**config.mk**
```make
export PLATFORM = ihp-sg13g2
export DESIGN_NAME = wb_arbiter
export DESIGN_NICKNAME = d
export VERILOG_FILES = /design/src/rtl/wb_arbiter.sv
export SDC_FILE = /design/constraint.sdc
export NUM_CORES = 1
export LEC_CHECK = 0
export BUFFER_PORTS_ARGS = -buffer_cell sg13g2_buf_2
export CORE_UTILIZATION = 55
export CTS_CLUSTER_DIAMETER = 200
export DETAILED_ROUTE_END_ITERATION = 12
export GPL_TIMING_DRIVEN = 0
export MAX_ROUTING_LAYER = Metal4
export PLACE_DENSITY_LB_ADDON = 0.15
export SLEW_MARGIN = 0
export SYNTH_ARGS = -nofsm -noshare
export SYNTH_HDL_FRONTEND = slang
export SYNTH_SLANG_ARGS = --single-unit
```
**constraint.sdc**
```tcl
create_clock -name clk -period 1.8 [get_ports clk]
set_input_delay 0.09 -clock clk [delete_from_list [all_inputs] [get_ports clk]]
set_output_delay 0.09 -clock clk [all_outputs]
set_load 0.02 [all_outputs]
```
**src/rtl/wb_arbiter.sv**
```systemverilog
// Two-lane writeback arbiter: per-lane FIFOs feeding one register-file
// write port with round-robin grant and a pending-destination scoreboard.
module wb_arbiter #(
    parameter int DW    = 16,
    parameter int DEPTH = 2
) (
    input  logic          clk,
    input  logic          rst_n,
    input  logic          in0_valid,
    input  logic [2:0]    in0_rd,
    input  logic [DW-1:0] in0_data,
    output logic          in0_ready,
    input  logic          in1_valid,
    input  logic [2:0]    in1_rd,
    input  logic [DW-1:0] in1_data,
    output logic          in1_ready,
    output logic          wb_en,
    output logic [2:0]    wb_rd,
    output logic [DW-1:0] wb_data,
    output logic          wb_lane,
    output logic [7:0]    pending
);

    localparam int AW = $clog2(DEPTH);
    localparam logic [AW:0] FULL = (AW+1)'(DEPTH);

    logic [1:0]    valid;
    logic [1:0]    ready;
    logic [1:0]    push;
    logic [1:0]    pop;
    logic [1:0]    nempty;
    logic          any;
    logic          gnt;
    logic          last_grant;

    logic [2:0]    rd_in   [2];
    logic [DW-1:0] data_in [2];

    logic [2:0]    q_rd    [2][DEPTH];
    logic [DW-1:0] q_data  [2][DEPTH];
    logic [AW-1:0] wptr    [2];
    logic [AW-1:0] rptr    [2];
    logic [AW:0]   cnt     [2];

    assign valid      = {in1_valid, in0_valid};
    assign rd_in[0]   = in0_rd;
    assign rd_in[1]   = in1_rd;
    assign data_in[0] = in0_data;
    assign data_in[1] = in1_data;
    assign in0_ready  = ready[0];
    assign in1_ready  = ready[1];

    // ready looks only at the registered count, and is forced low in reset
    always_comb begin
        nempty = '0;
        ready  = '0;
        for (int l = 0; l < 2; l++) begin
            nempty[l] = (cnt[l] != '0);
            ready[l]  = rst_n && (cnt[l] != FULL);
        end
    end

    assign push = valid & ready;
    assign any  = |nempty;

    always_comb begin
        gnt = 1'b0;
        unique case (1'b1)
            &nempty:          gnt = ~last_grant;
            nempty == 2'b10:  gnt = 1'b1;
            default:          gnt = 1'b0;
        endcase
    end

    assign pop = {any & gnt, any & ~gnt};

    always_ff @(posedge clk) begin
        for (int l = 0; l < 2; l++) begin
            if (push[l]) begin
                q_rd[l][wptr[l]]   <= rd_in[l];
                q_data[l][wptr[l]] <= data_in[l];
            end
        end
    end

    always_ff @(posedge clk or negedge rst_n) begin
        if (!rst_n) begin
            for (int l = 0; l < 2; l++) begin
                wptr[l] <= '0;
                rptr[l] <= '0;
                cnt[l]  <= '0;
            end
            last_grant <= 1'b1;
            wb_en      <= 1'b0;
            wb_rd      <= '0;
            wb_data    <= '0;
            wb_lane    <= 1'b0;
        end else begin
            for (int l = 0; l < 2; l++) begin
                if (push[l])
                    wptr[l] <= wptr[l] + 1'b1;
                if (pop[l])
                    rptr[l] <= rptr[l] + 1'b1;
                case ({push[l], pop[l]})
                    2'b10:   cnt[l] <= cnt[l] + 1'b1;
                    2'b01:   cnt[l] <= cnt[l] - 1'b1;
                    default: cnt[l] <= cnt[l];
                endcase
            end
            wb_en <= any;
            if (any) begin
                last_grant <= gnt;
                wb_rd      <= q_rd[gnt][rptr[gnt]];
                wb_data    <= q_data[gnt][rptr[gnt]];
                wb_lane    <= gnt;
            end
        end
    end

    // an entry is live when its offset from the read pointer is below count
    always_comb begin
        pending = '0;
        if (wb_en)
            pending[wb_rd] = 1'b1;
        for (int l = 0; l < 2; l++) begin
            for (int i = 0; i < DEPTH; i++) begin
                if ({1'b0, AW'(i) - rptr[l]} < cnt[l])
                    pending[q_rd[l][i]] = 1'b1;
            end
        end
    end

endmodule

```
==> results of run 1 <==
[metrics by stage]
step                      util [%]  hold WS (ps)  instances
after floorplan                  -           186        535
after global placement        64.0           269        607
after detailed placement      65.3           267        638
after CTS                     71.6          40.2        699
after global routing          71.6          39.4        699
final                         71.6          52.0        699
[layer usage]
metal / GRT usage, % / part of all wire [%]
Metal5: - / 0
Metal4: 0.0163 / 2.2
Metal3: 13.2 / 42
Metal2: 22.9 / 56
[sequential cells by signal, summed over array words and instances (netlist names)]
signal,count
rptr,2
q_rd,12
wb_lane,1
last_grant,1
wb_en,1
wptr,2
wb_data,16
cnt,4
wb_rd,3
q_data,64
[cells by family after synthesis]
logic type	after synthesis	share of synthesized area (%)
AND/OR/NAND/NOR	123	11.4
other	1	0.0751
XOR/XNOR	4	0.601
multiplexers	92	17.3
flip-flops	106	53.7
buffers and inverters	63	8.75
AO/OA/AOI/OAI	71	8.13
[layout by cell type, fill, tap and decap left out]
master / count
sg13g2_dfrbpq_1: 106
sg13g2_mux2_1: 92
sg13g2_buf_2: 80
sg13g2_tiehi: 76
sg13g2_dlygate4sd3_1: 38
sg13g2_buf_8: 37
sg13g2_inv_1: 33
sg13g2_buf_1: 33
sg13g2_nor2b_1: 30
sg13g2_a21oi_1: 24
sg13g2_nor3_1: 22
sg13g2_nand2_1: 20
sg13g2_a221oi_1: 19
sg13g2_nor2_1: 14
sg13g2_o21ai_1: 13
sg13g2_nand3_1: 10
sg13g2_a22oi_1: 10
sg13g2_nand4_1: 8
sg13g2_and2_1: 5
sg13g2_a21o_1: 4
sg13g2_nand2_2: 4
sg13g2_buf_4: 3
sg13g2_nor2_2: 3
sg13g2_xor2_1: 3
sg13g2_nand2b_1: 2
sg13g2_nor2b_2: 2
sg13g2_nor3_2: 2
sg13g2_buf_16: 2
sg13g2_inv_2: 1
sg13g2_or2_2: 1
sg13g2_a21oi_2: 1
sg13g2_xnor2_1: 1
[worst register-to-register path, stage by stage, from the launching register on]
cell and delay, ps:
sg13g2_dfrbpq_1 200, sg13g2_buf_8 80, sg13g2_buf_1 150, sg13g2_nor2b_2 210, sg13g2_nor2_2 80, sg13g2_nand2_2 50, sg13g2_buf_8 70, sg13g2_buf_2 170
sg13g2_buf_16 120, sg13g2_buf_1 220, sg13g2_mux2_1 220
[power breakdown]
part	switching (mW)	internal, mW
combinational	1.82	2.01
clock	0.555	0.681
sequential	0.434	4.84
total	2.81	7.53
[worst max-delay path by stage]
stage	end
2_1_floorplan	q_rd[0][0]
5_1_grt	q_data[1][12]
4_1_cts	q_data[1][29]
6_report	q_data[1][26]
3_3_place_gp	q_rd[1][1]
3_5_place_dp	q_data[1][29]
[layout make-up]
type,instances,area [µm²],share of cell area (%)
sequential,106,5190,42.8
multi-input combinational,290,3620,29.8
timing repair buffer,141,1510,12.4
buffer,35,691,5.69
tie,76,552,4.54
clock buffer,17,392,3.23
inverter,28,154,1.27
clock inverter,6,32.7,0.269
[what timing repair did]
action | 4_1_cts | 5_1_grt
hold buffers | 38 | 0
endpoints found under the hold margin | 76 | 0
gates resized for setup | 4 | 2
setup endpoints to repair | 16 | 16
==> implementation parameters, run 1 <==
Parameter                              Value

Worst setup path
  Worst path top cell family by delay ... buffers and inverters
  Largest incremental delay on the critical path ... 220 ps
  Crit-path slowest cell ... sg13g2_buf_1
  Crit Reg-Reg Endpoint ... q_data[1][10]
  Flop2flop setup slack ... 120 ps
  CP Depth ... 12
  Number of cells traversed by the worst register-to-register path ... 10
  Worst-path fanout max ... 8
  Most repeated library cell on the critical path ... sg13g2_buf_2
  Worst Setup Start Kind ... input pin
  Critical Path AT ... 1900 ps
  Start point of the critical path ... rst_n
  Kind of critical path ... input pin to flop
  Buffers plus inverters on the worst setup path ... 9
  Kind of end point of the critical path ... flop
  CP required ... 2020 ps
  FF-to-FF Start ... cnt[1]
  CP cell instances ... buf_2 > buf_1 > buf_2 > buf_2 > buf_2 > nand2_2 > nor3_2 > buf_8 > buf_2 > buf_8 > buf_1 > mux2_1

Power and ir drop
  Total power ... 10.3 mW
  Leakage power ... 397 nW
  Worst-case vdd ir drop ... 0.00746 V
  Power density over cell area ... 852 mW/mm²

STA
  Final Hold Vio Count ... 0
  Share of the cycle needed by the critical path after routing ... 93.3%
  Worst Clk Skew ... 2.83 ps
  Setup repair after global routing missed its margin ... no
  Final total negative setup slack ... 0 ps
  Number of setup violations in the final report ... 0
  Slew at the pin closest to its max-slew limit ... 281 ps
  Slew Viols, Final ... 0
  Final critical-path setup slack ... 120 ps
  Number of max-fanout violations in the final report ... 1
  Maximum frequency from static timing analysis ... 0.595 GHz
  Worst-case headroom to the max-slew limit ... 88.8%
  Minimum clock period after layout ... 1680 ps

Min path
  Hold Path Origin ... in0_valid
  Hold Crit Endpoint ... wptr[1]
  Number of cells on the worst hold path ... 4
  Path class of the lowest-slack min-delay path ... input pin to flop

Finish
  Layout fillers ... 755
  Final design instance area without fill ... 0.0121 mm²
  Net count reported at finish ... 737
  Area Overhead vs Synth ... 25.6%
  Share of post-route cells with drive strength above 1 ... 19.5%
  Antenna fix cells ... 0

Clock tree
  CTS tree ... done
  CTS clk-pin slew, worst paths ... 40 ps
  H-tree levels ... 4
  Number of buffers between clock root and the deepest sink ... 2
  Post-CTS Setup Inserts ... 0
  Latest clock arrival within the worst-skew pair ... 330 ps
  Number of clock buffers inserted by TritonCTS ... 17
  Root buffer cell ... sg13g2_buf_4
  Sinks on the clock net ... 106

Die
  Placeable core region ... 0.0170 mm²
  Die area ... 0.0281 mm²
  Die extent in x ... 168 µm
  Initial standard-cell utilization of the core ... 57.0%
  Inserted tap cell count ... 0
  Die Y-Extent ... 168 µm
  # IOs ... 73
  Std-Cell Rows ... 34

Global routing
  Via count of the first global-routing pass ... 4370
  Overall global routing resource usage ... 12.1%
  Maximum number of pins on one net before global-route repair ... 17
  Total overflow reported by the global router ... 0
  Number of antenna violations at the first check in global routing ... 0
  Global-route wire length before repair ... 28300 µm

Placed design
  Weighted congestion at the end of routability-driven global placement ... 0.606
  Detailed placer's ending HPWL ... 13900 µm
  Cell area after placement ... 0.0111 mm²
  Placement Setup Slack ... -621 ps
  Count of input and output buffers ... 72

Logic synthesis
  Biggest area consumer among synthesized cells ... sg13g2_dfrbpq_1
  Number of flip-flops and latches in the synthesized netlist ... 106
  Yosys warns ... 1
  Mean Syn Cell Area ... 21.0 µm²
  Cells after synthesis ... 460
  Leading register cell type out of synthesis ... sg13g2_dfrbpq_1
  Yosys top cell area share ... 53.7%
  Number of distinct standard cells referenced by the synthesized netlist ... 31
  Sequential element share of the synthesized area ... 53.7%
  Most repeated cell in the gate-level netlist after synthesis ... sg13g2_dfrbpq_1
  Top cells by count, synth ... sg13g2_dfrbpq_1 (106), sg13g2_mux2_1 (92), sg13g2_nor2b_1 (30)
  Netlist area before placement ... 0.00966 mm²
  Top cells by area in the synthesized netlist ... sg13g2_dfrbpq_1 (54%), sg13g2_mux2_1 (17%), sg13g2_buf_8 (5.1%), sg13g2_a221oi_1 (2.9%), sg13g2_nor2b_1 (2.8%)

Route
  Overall via count from detail_route ... 3989
  WL final ... 17700 µm
  DRC marker count from the first detailed-route iteration ... 190
  Metal2 layer wirelength in the final routing ... 9890 µm
  Metal4 layer wire length in the routed design ... 393 µm
  Metal3 wire len ... 7390 µm
  # DRC ... 0
  Number of vias per cell after detailed routing ... 5.71
  Avg WL per Cell ... 25.3 µm
  Count of TritonRoute iterations in the first routing pass ... 4
  Number of nets with antenna violations after detailed routing ... 0

Status
  Outcome ... complete, but fails checks
  Failing checks ... max-fanout violations

Run
  Max-capacitance violation count ... 0
(Power assumes the default switching activity.)
==> run 2: changes to the inputs <==
--- a/config.mk
+++ b/config.mk
@@ -12,6 +12,7 @@
 export GPL_TIMING_DRIVEN = 0
 export MAX_ROUTING_LAYER = Metal4
 export PLACE_DENSITY_LB_ADDON = 0.15
+export REMOVE_ABC_BUFFERS = 1
 export SLEW_MARGIN = 0
 export SYNTH_ARGS = -nofsm -noshare
 export SYNTH_HDL_FRONTEND = slang
==> implementation parameters, run 2 (synthesized netlist as in run 1, its figures left out) <==
Parameter                              Value

Clock tree
  CTS clk-pin slew, worst paths ... 40 ps (about the same)
  Number of clock buffers inserted by TritonCTS ... 17 (unchanged)
  CTS tree ... done (unchanged)
  Number of buffers between clock root and the deepest sink ... 2 (unchanged)
  Root buffer cell ... sg13g2_buf_4 (unchanged)
  Latest clock arrival within the worst-skew pair ... 340 ps (was 330 ps)
  Sinks on the clock net ... 106 (unchanged)
  H-tree levels ... 4 (unchanged)

STA
  Worst Clk Skew ... 3.99 ps (was 2.83 ps)
  Final Hold Vio Count ... 0 (unchanged)
  Final critical-path setup slack ... 144 ps (was 120 ps)
  Slew Viols, Final ... 0 (unchanged)
  Share of the cycle needed by the critical path after routing ... 92.0% (was 93.3%)
  Setup repair after global routing missed its margin ... no (unchanged)
  Number of setup violations in the final report ... 0 (unchanged)
  Final total negative setup slack ... 0 ps (unchanged)
  Worst-case headroom to the max-slew limit ... 88.0% (was 88.8%)
  Number of max-fanout violations in the final report ... 1 (unchanged)
  Minimum clock period after layout ... 1660 ps (was 1680 ps)
  Maximum frequency from static timing analysis ... 0.604 GHz (was 0.595 GHz)
  Slew at the pin closest to its max-slew limit ... 301 ps (was 281 ps)

Worst setup path
  CP required ... 2020 ps (about the same)
  Critical Path AT ... 1880 ps (was 1900 ps)
  FF-to-FF Start ... cnt[3] (was cnt[1])
  Number of cells traversed by the worst register-to-register path ... 7 (was 10)
  Worst-path fanout max ... 8 (unchanged)
  Crit Reg-Reg Endpoint ... q_rd[0][2] (was q_data[1][10])
  Worst Setup Start Kind ... input pin (unchanged)
  Kind of critical path ... input pin to flop (unchanged)
  Flop2flop setup slack ... 280 ps (was 120 ps)
  Kind of end point of the critical path ... flop (unchanged)

Route
  Metal3 wire len ... 7390 µm (about the same)
  DRC marker count from the first detailed-route iteration ... 181 (was 190)
  # DRC ... 0 (unchanged)
  Overall via count from detail_route ... 3890 (was 3989)
  WL final ... 18100 µm (was 17700 µm)
  Number of nets with antenna violations after detailed routing ... 0 (unchanged)
  Avg WL per Cell ... 26.7 µm (was 25.3 µm)
  Number of vias per cell after detailed routing ... 5.73 (was 5.71)
  Metal2 layer wirelength in the final routing ... 10200 µm (was 9890 µm)
  Metal4 layer wire length in the routed design ... 506 µm (was 393 µm)
  Count of TritonRoute iterations in the first routing pass ... 4 (unchanged)

Power and ir drop
  Leakage power ... 412 nW (was 397 nW)
  Total power ... 9.82 mW (was 10.3 mW)
  Power density over cell area ... 849 mW/mm² (was 852 mW/mm²)
  Worst-case vdd ir drop ... 0.00832 V (was 0.00746 V)

Status
  Outcome ... complete, but fails checks (unchanged)
  Failing checks ... max-fanout violations (unchanged)

Min path
  Hold Path Origin ... in1_valid (was in0_valid)
  Number of cells on the worst hold path ... 4 (unchanged)
  Hold Crit Endpoint ... wptr[0] (was wptr[1])
  Path class of the lowest-slack min-delay path ... input pin to flop (unchanged)

Global routing
  Most Used Layer, Global Route ... Metal2 (unchanged)
  Metal2 track utilization from global routing ... 24.1% (was 22.9%)
  Metal4 demand-to-capacity share in global routing ... 0.276% (was 0.0163%)
  Number of antenna violations at the first check in global routing ... 0 (unchanged)
  GRT Metal3 Usage ... 13.2% (about the same)
  Overall global routing resource usage ... 12.6% (was 12.1%)
  Global-route wire length before repair ... 28700 µm (was 28300 µm)
  Via count of the first global-routing pass ... 4177 (was 4370)
  Maximum number of pins on one net before global-route repair ... 17 (unchanged)
  Total overflow reported by the global router ... 0 (unchanged)

Die
  # IOs ... 73 (unchanged)
  Inserted tap cell count ... 0 (unchanged)
  Std-Cell Rows ... 34 (unchanged)
  Placeable core region ... 0.0170 mm² (unchanged)
  Initial standard-cell utilization of the core ... 57.0% (unchanged)
  Die extent in x ... 168 µm (unchanged)
  Die area ... 0.0281 mm² (unchanged)
  Die Y-Extent ... 168 µm (unchanged)

Placed design
  Placement Setup Slack ... -450 ps (was -621 ps)
  Count of input and output buffers ... 72 (unchanged)
  Weighted congestion at the end of routability-driven global placement ... 0.592 (was 0.606)
  Detailed placer's ending HPWL ... 13900 µm (about the same)

Finish
  Share of post-route cells with drive strength above 1 ... 16.6% (was 19.5%)
  Antenna fix cells ... 0 (unchanged)
  Area Overhead vs Synth ... 19.7% (was 25.6%)
  Layout fillers ... 812 (was 755)
  Most common library cell in the layout ignoring fill and taps ... sg13g2_dfrbpq_1 (unchanged)
  Leading cell types in the layout, fill and taps excluded ... sg13g2_dfrbpq_1 (106), sg13g2_mux2_1 (92), sg13g2_buf_2 (82), sg13g2_tiehi (76), sg13g2_dlygate4sd3_1 (38) (was sg13g2_dfrbpq_1 (106), sg13g2_mux2_1 (92), sg13g2_buf_2 (80), sg13g2_tiehi (76), sg13g2_dlygate4sd3_1 (38))
  Net count reported at finish ... 717 (was 737)
  Max reg flops ... 64 (unchanged)

Run
  Max-capacitance violation count ... 0 (unchanged)
run 2: final cells by class:
cell class	instances	area, µm²	share of cell area (%)
sequential	106	5190	44.9
multi-input combinational	290	3620	31.3
timing repair buffer	156	1630	14.1
tie	76	552	4.77
clock buffer	17	392	3.39
inverter	28	154	1.33
clock inverter	6	32.7	0.282
run 2: where the power goes:
group | internal, mW | total (mW) | switching, mW
clock network | 0.681 | 1.24 | 0.558
registers | 4.84 | 5.33 | 0.488
logic | 1.60 | 3.26 | 1.65
run 2: critical path, cell delays in order:
cell and delay, ps:
sg13g2_buf_2 60, sg13g2_buf_1 170, sg13g2_buf_1 290, sg13g2_buf_1 290
sg13g2_nand2_2 180, sg13g2_nor2_2 110, sg13g2_nand2_2 60, sg13g2_buf_1 170
sg13g2_buf_1 270, sg13g2_mux2_1 200
run 2: timing repair:
action	4_1_cts	5_1_grt
resized for setup	4	6
setup endpoints to repair	32	23
endpoints found under the hold margin	76	0
hold buffers	38	0
setup buffers	0	0
run 2: through the flow:
step | utilization, % | cell area, µm² | cells | hold slack, ps
CTS | 68.1 | 11600 | 679 | 13.3
floorplan | - | 9520 | 500 | 186
global route | 68.2 | 11600 | 679 | 14.4
global placement | 59.9 | 10200 | 572 | 259
detailed placement | 61.9 | 10500 | 618 | 262
finish | 68.2 | 11600 | 679 | 31.6
run 2: worst max-delay path by stage:
stage                        from       endpoint  slack (ps)  cells after the start
after global routing      rptr[1]     pending[7]           9                      7
final                       rst_n     q_rd[0][2]         140                     10
after global placement      rst_n  q_data[1][21]        -300                      4
after detailed placement    rst_n  q_data[1][31]        -450                     10
after floorplan            cnt[3]  q_data[0][16]         550                      3
after CTS                   rst_n  q_data[0][21]          30                      9
run 2: metal layers:
| metal | part of all wire, % | vias to the layer above |
|---|---|---|
| Metal1 | - | 2049 |
| Metal2 | 56 | 1758 |
| Metal5 | 0 | - |
| Metal3 | 41 | 83 |
| Metal4 | 2.8 | 0 |
==> run 3: changes to the inputs <==
--- a/config.mk
+++ b/config.mk
@@ -6,12 +6,14 @@
 export NUM_CORES = 1
 export LEC_CHECK = 0
 export BUFFER_PORTS_ARGS = -buffer_cell sg13g2_buf_2
+export CORE_MARGIN = 25
 export CORE_UTILIZATION = 55
 export CTS_CLUSTER_DIAMETER = 200
 export DETAILED_ROUTE_END_ITERATION = 12
 export GPL_TIMING_DRIVEN = 0
+export HOLD_SLACK_MARGIN = 0.06
 export MAX_ROUTING_LAYER = Metal4
-export PLACE_DENSITY_LB_ADDON = 0.15
+export PLACE_DENSITY = 0.78
 export REMOVE_ABC_BUFFERS = 1
 export SLEW_MARGIN = 0
 export SYNTH_ARGS = -nofsm -noshare
==> implementation parameters, run 3 (synthesized netlist as in run 1, its figures left out) <==
Parameter                              Value

Placed design
  Cell area after placement ... 0.0105 mm² (unchanged)
  Placement Setup Slack ... -163 ps (was -450 ps)
  Detailed placer's ending HPWL ... 14200 µm (was 13900 µm)
  Total placed cells including tap cells ... 618 (unchanged)
  Weighted congestion at the end of routability-driven global placement ... 0.655 (was 0.592)
  Count of input and output buffers ... 72 (unchanged)

STA
  Final Hold Vio Count ... 0 (unchanged)
  Final critical-path setup slack ... 180 ps (was 144 ps)
  Number of max-fanout violations in the final report ... 1 (unchanged)
  Final total negative setup slack ... 0 ps (unchanged)
  Slew at the pin closest to its max-slew limit ... 370 ps (was 301 ps)
  Share of the cycle needed by the critical path after routing ... 90.0% (was 92.0%)
  Worst Clk Skew ... 6.60 ps (was 3.99 ps)
  Maximum frequency from static timing analysis ... 0.617 GHz (was 0.604 GHz)
  Slew Viols, Final ... 0 (unchanged)
  Hold WS ... 277 ps (was 31.6 ps)
  Number of setup violations in the final report ... 0 (unchanged)
  Minimum clock period after layout ... 1620 ps (was 1660 ps)
  Setup repair after global routing missed its margin ... no (unchanged)
  Worst-case headroom to the max-slew limit ... 85.2% (was 88.0%)

Die
  Die Y-Extent ... 183 µm (was 168 µm)
  Inserted tap cell count ... 0 (unchanged)
  Std-Cell Rows ... 34 (unchanged)
  Die extent in x ... 183 µm (was 168 µm)
  Placeable core region ... 0.0170 mm² (unchanged)
  # IOs ... 73 (unchanged)
  Die area ... 0.0333 mm² (was 0.0281 mm²)
  Initial standard-cell utilization of the core ... 57.0% (unchanged)

Run
  Max-capacitance violation count ... 0 (unchanged)

Route
  DRC marker count from the first detailed-route iteration ... 248 (was 181)
  Metal4 layer wire length in the routed design ... 695 µm (was 506 µm)
  Metal3 wire len ... 8160 µm (was 7390 µm)
  Top routing layer in use ... Metal4 (unchanged)
  WL final ... 18400 µm (was 18100 µm)
  Overall via count from detail_route ... 3899 (was 3890)
  # DRC ... 0 (unchanged)
  Number of vias per cell after detailed routing ... 5.73 (about the same)
  Count of TritonRoute iterations in the first routing pass ... 4 (unchanged)
  Number of nets with antenna violations after detailed routing ... 0 (unchanged)
  Metal2 layer wirelength in the final routing ... 9550 µm (was 10200 µm)
  Avg WL per Cell ... 27.0 µm (was 26.7 µm)

Finish
  Final design instance area without fill ... 0.0116 mm² (about the same)
  Layout fillers ... 792 (was 812)
  Net count reported at finish ... 719 (was 717)
  Post-layout util ... 68.4% (was 68.2%)
  Total area of multi-input combinational cells ... 0.00362 mm² (unchanged)
  Leading cell types in the layout, fill and taps excluded ... sg13g2_dfrbpq_1 (106), sg13g2_mux2_1 (92), sg13g2_tiehi (76), sg13g2_buf_2 (73), sg13g2_buf_1 (43) (was sg13g2_dfrbpq_1 (106), sg13g2_mux2_1 (92), sg13g2_buf_2 (82), sg13g2_tiehi (76), sg13g2_dlygate4sd3_1 (38))
  Area Overhead vs Synth ... 20.1% (was 19.7%)
  Share of post-route cells with drive strength above 1 ... 15.6% (was 16.6%)
  Most common library cell in the layout ignoring fill and taps ... sg13g2_dfrbpq_1 (unchanged)
  Flip-flop and latch area ... 0.00519 mm² (unchanged)
  Max reg flops ... 64 (unchanged)
  Number of cells in the finished layout apart from fillers ... 681 (was 679)
  Antenna fix cells ... 0 (unchanged)

Worst setup path
  Worst Setup Start Kind ... flop (was input pin)
  Critical Path AT ... 1530 ps (was 1880 ps)
  Worst-path fanout max ... 8 (unchanged)
  Kind of end point of the critical path ... output port (was flop)
  Kind of critical path ... flop to output port (was input pin to flop)
  Flop2flop setup slack ... 250 ps (was 280 ps)
  CP required ... 1710 ps (was 2020 ps)

Clock tree
  Root buffer cell ... sg13g2_buf_4 (unchanged)
  Number of clock buffers inserted by TritonCTS ... 17 (unchanged)
  H-tree levels ... 4 (unchanged)
  Sinks on the clock net ... 106 (unchanged)
  CTS tree ... done (unchanged)
  Latest clock arrival within the worst-skew pair ... 340 ps (about the same)
  CTS clk-pin slew, worst paths ... 40 ps (about the same)
  Number of buffers between clock root and the deepest sink ... 2 (unchanged)

Power and ir drop
  Power density over cell area ... 847 mW/mm² (was 849 mW/mm²)
  Worst-case vdd ir drop ... 0.00973 V (was 0.00832 V)
  Part of the total power dissipated in combinational logic ... 33.3% (was 33.1%)
  Leakage power ... 413 nW (was 412 nW)
  Sequential fraction of design power ... 54.1% (was 54.3%)
  Psw ... 2.68 mW (was 2.70 mW)
  Total power ... 9.83 mW (was 9.82 mW)
  Net switching share of the total power ... 27.3% (was 27.5%)
  Proportion of power drawn by the clock network ... 12.5% (was 12.6%)
  Internal ... 7.15 mW (was 7.13 mW)

Global routing
  Via count of the first global-routing pass ... 4144 (was 4177)
  Overall global routing resource usage ... 10.4% (was 12.6%)
  Global-route wire length before repair ... 28500 µm (was 28700 µm)
  Maximum number of pins on one net before global-route repair ... 17 (unchanged)
  Total overflow reported by the global router ... 0 (unchanged)
  Number of antenna violations at the first check in global routing ... 0 (unchanged)

Status
  Outcome ... complete, but fails checks (unchanged)
  Failing checks ... max-fanout violations (unchanged)

Min path
  Path class of the lowest-slack min-delay path ... input pin to async pin (was input pin to flop)
run 3: changes by cell type in the layout (fill, tap and decap cells not counted), sizes merged:
cell,change
dlygate4sd3,+2
run 3: per-layer routing:
metal	GRT usage, %	vias up
Metal1	-	2063
Metal2	18.8	1749
Metal3	12.0	87
Metal4	0.0401	0
Metal5	-	-
run 3: worst max-delay path, stage by stage, from the launching register on:
cell	delay, ps
sg13g2_dfrbpq_1	170
sg13g2_buf_1	140
sg13g2_buf_8	130
sg13g2_buf_2	130
sg13g2_nand2b_1	110
sg13g2_a21oi_1	130
sg13g2_a22oi_1	110
sg13g2_nand4_1	150
sg13g2_buf_2	130
run 3: final timing paths:
check | from | end | cells after the start
setup / recovery | rptr[0] | pending[2] | 8
hold / removal | rst_n | wb_rd[0] | 3
setup reg to reg | cnt[1] | q_data[1][11] | 7
hold reg to reg | wb_data[15] | wb_data[15] | 2
max in group asynchronous | rst_n | cnt[1] | 4
min in group clk | wb_data[15] | wb_data[15] | 2
run 3: area by class of cell:
type	count	share of cell area, %
inverter	28	1.33
timing repair buffer	158	14.4
clock buffer	17	3.38
sequential	106	44.7
multi-input combinational	290	31.2
clock inverter	6	0.281
tie	76	4.75
run 3: repair_timing:
item / in CTS / in global routing
hold buffers: 40 / 0
setup buffers: 0 / 0
gates resized for setup: 1 / 5
hold endpoints to repair: 78 / 0
setup endpoints to repair: 2 / 8
cloned: 0 / 0
run 3: power groups by stage:
stage / Combinational (mW) / Sequential, mW / Clock (mW)
after floorplan: 1.95 / 5.45 / 0
after global placement: 2.79 / 5.48 / 0
after detailed placement: 3.20 / 5.36 / 0
after CTS: 3.28 / 5.32 / 1.26
after global routing: 3.62 / 5.42 / 1.35
final: 3.28 / 5.32 / 1.23
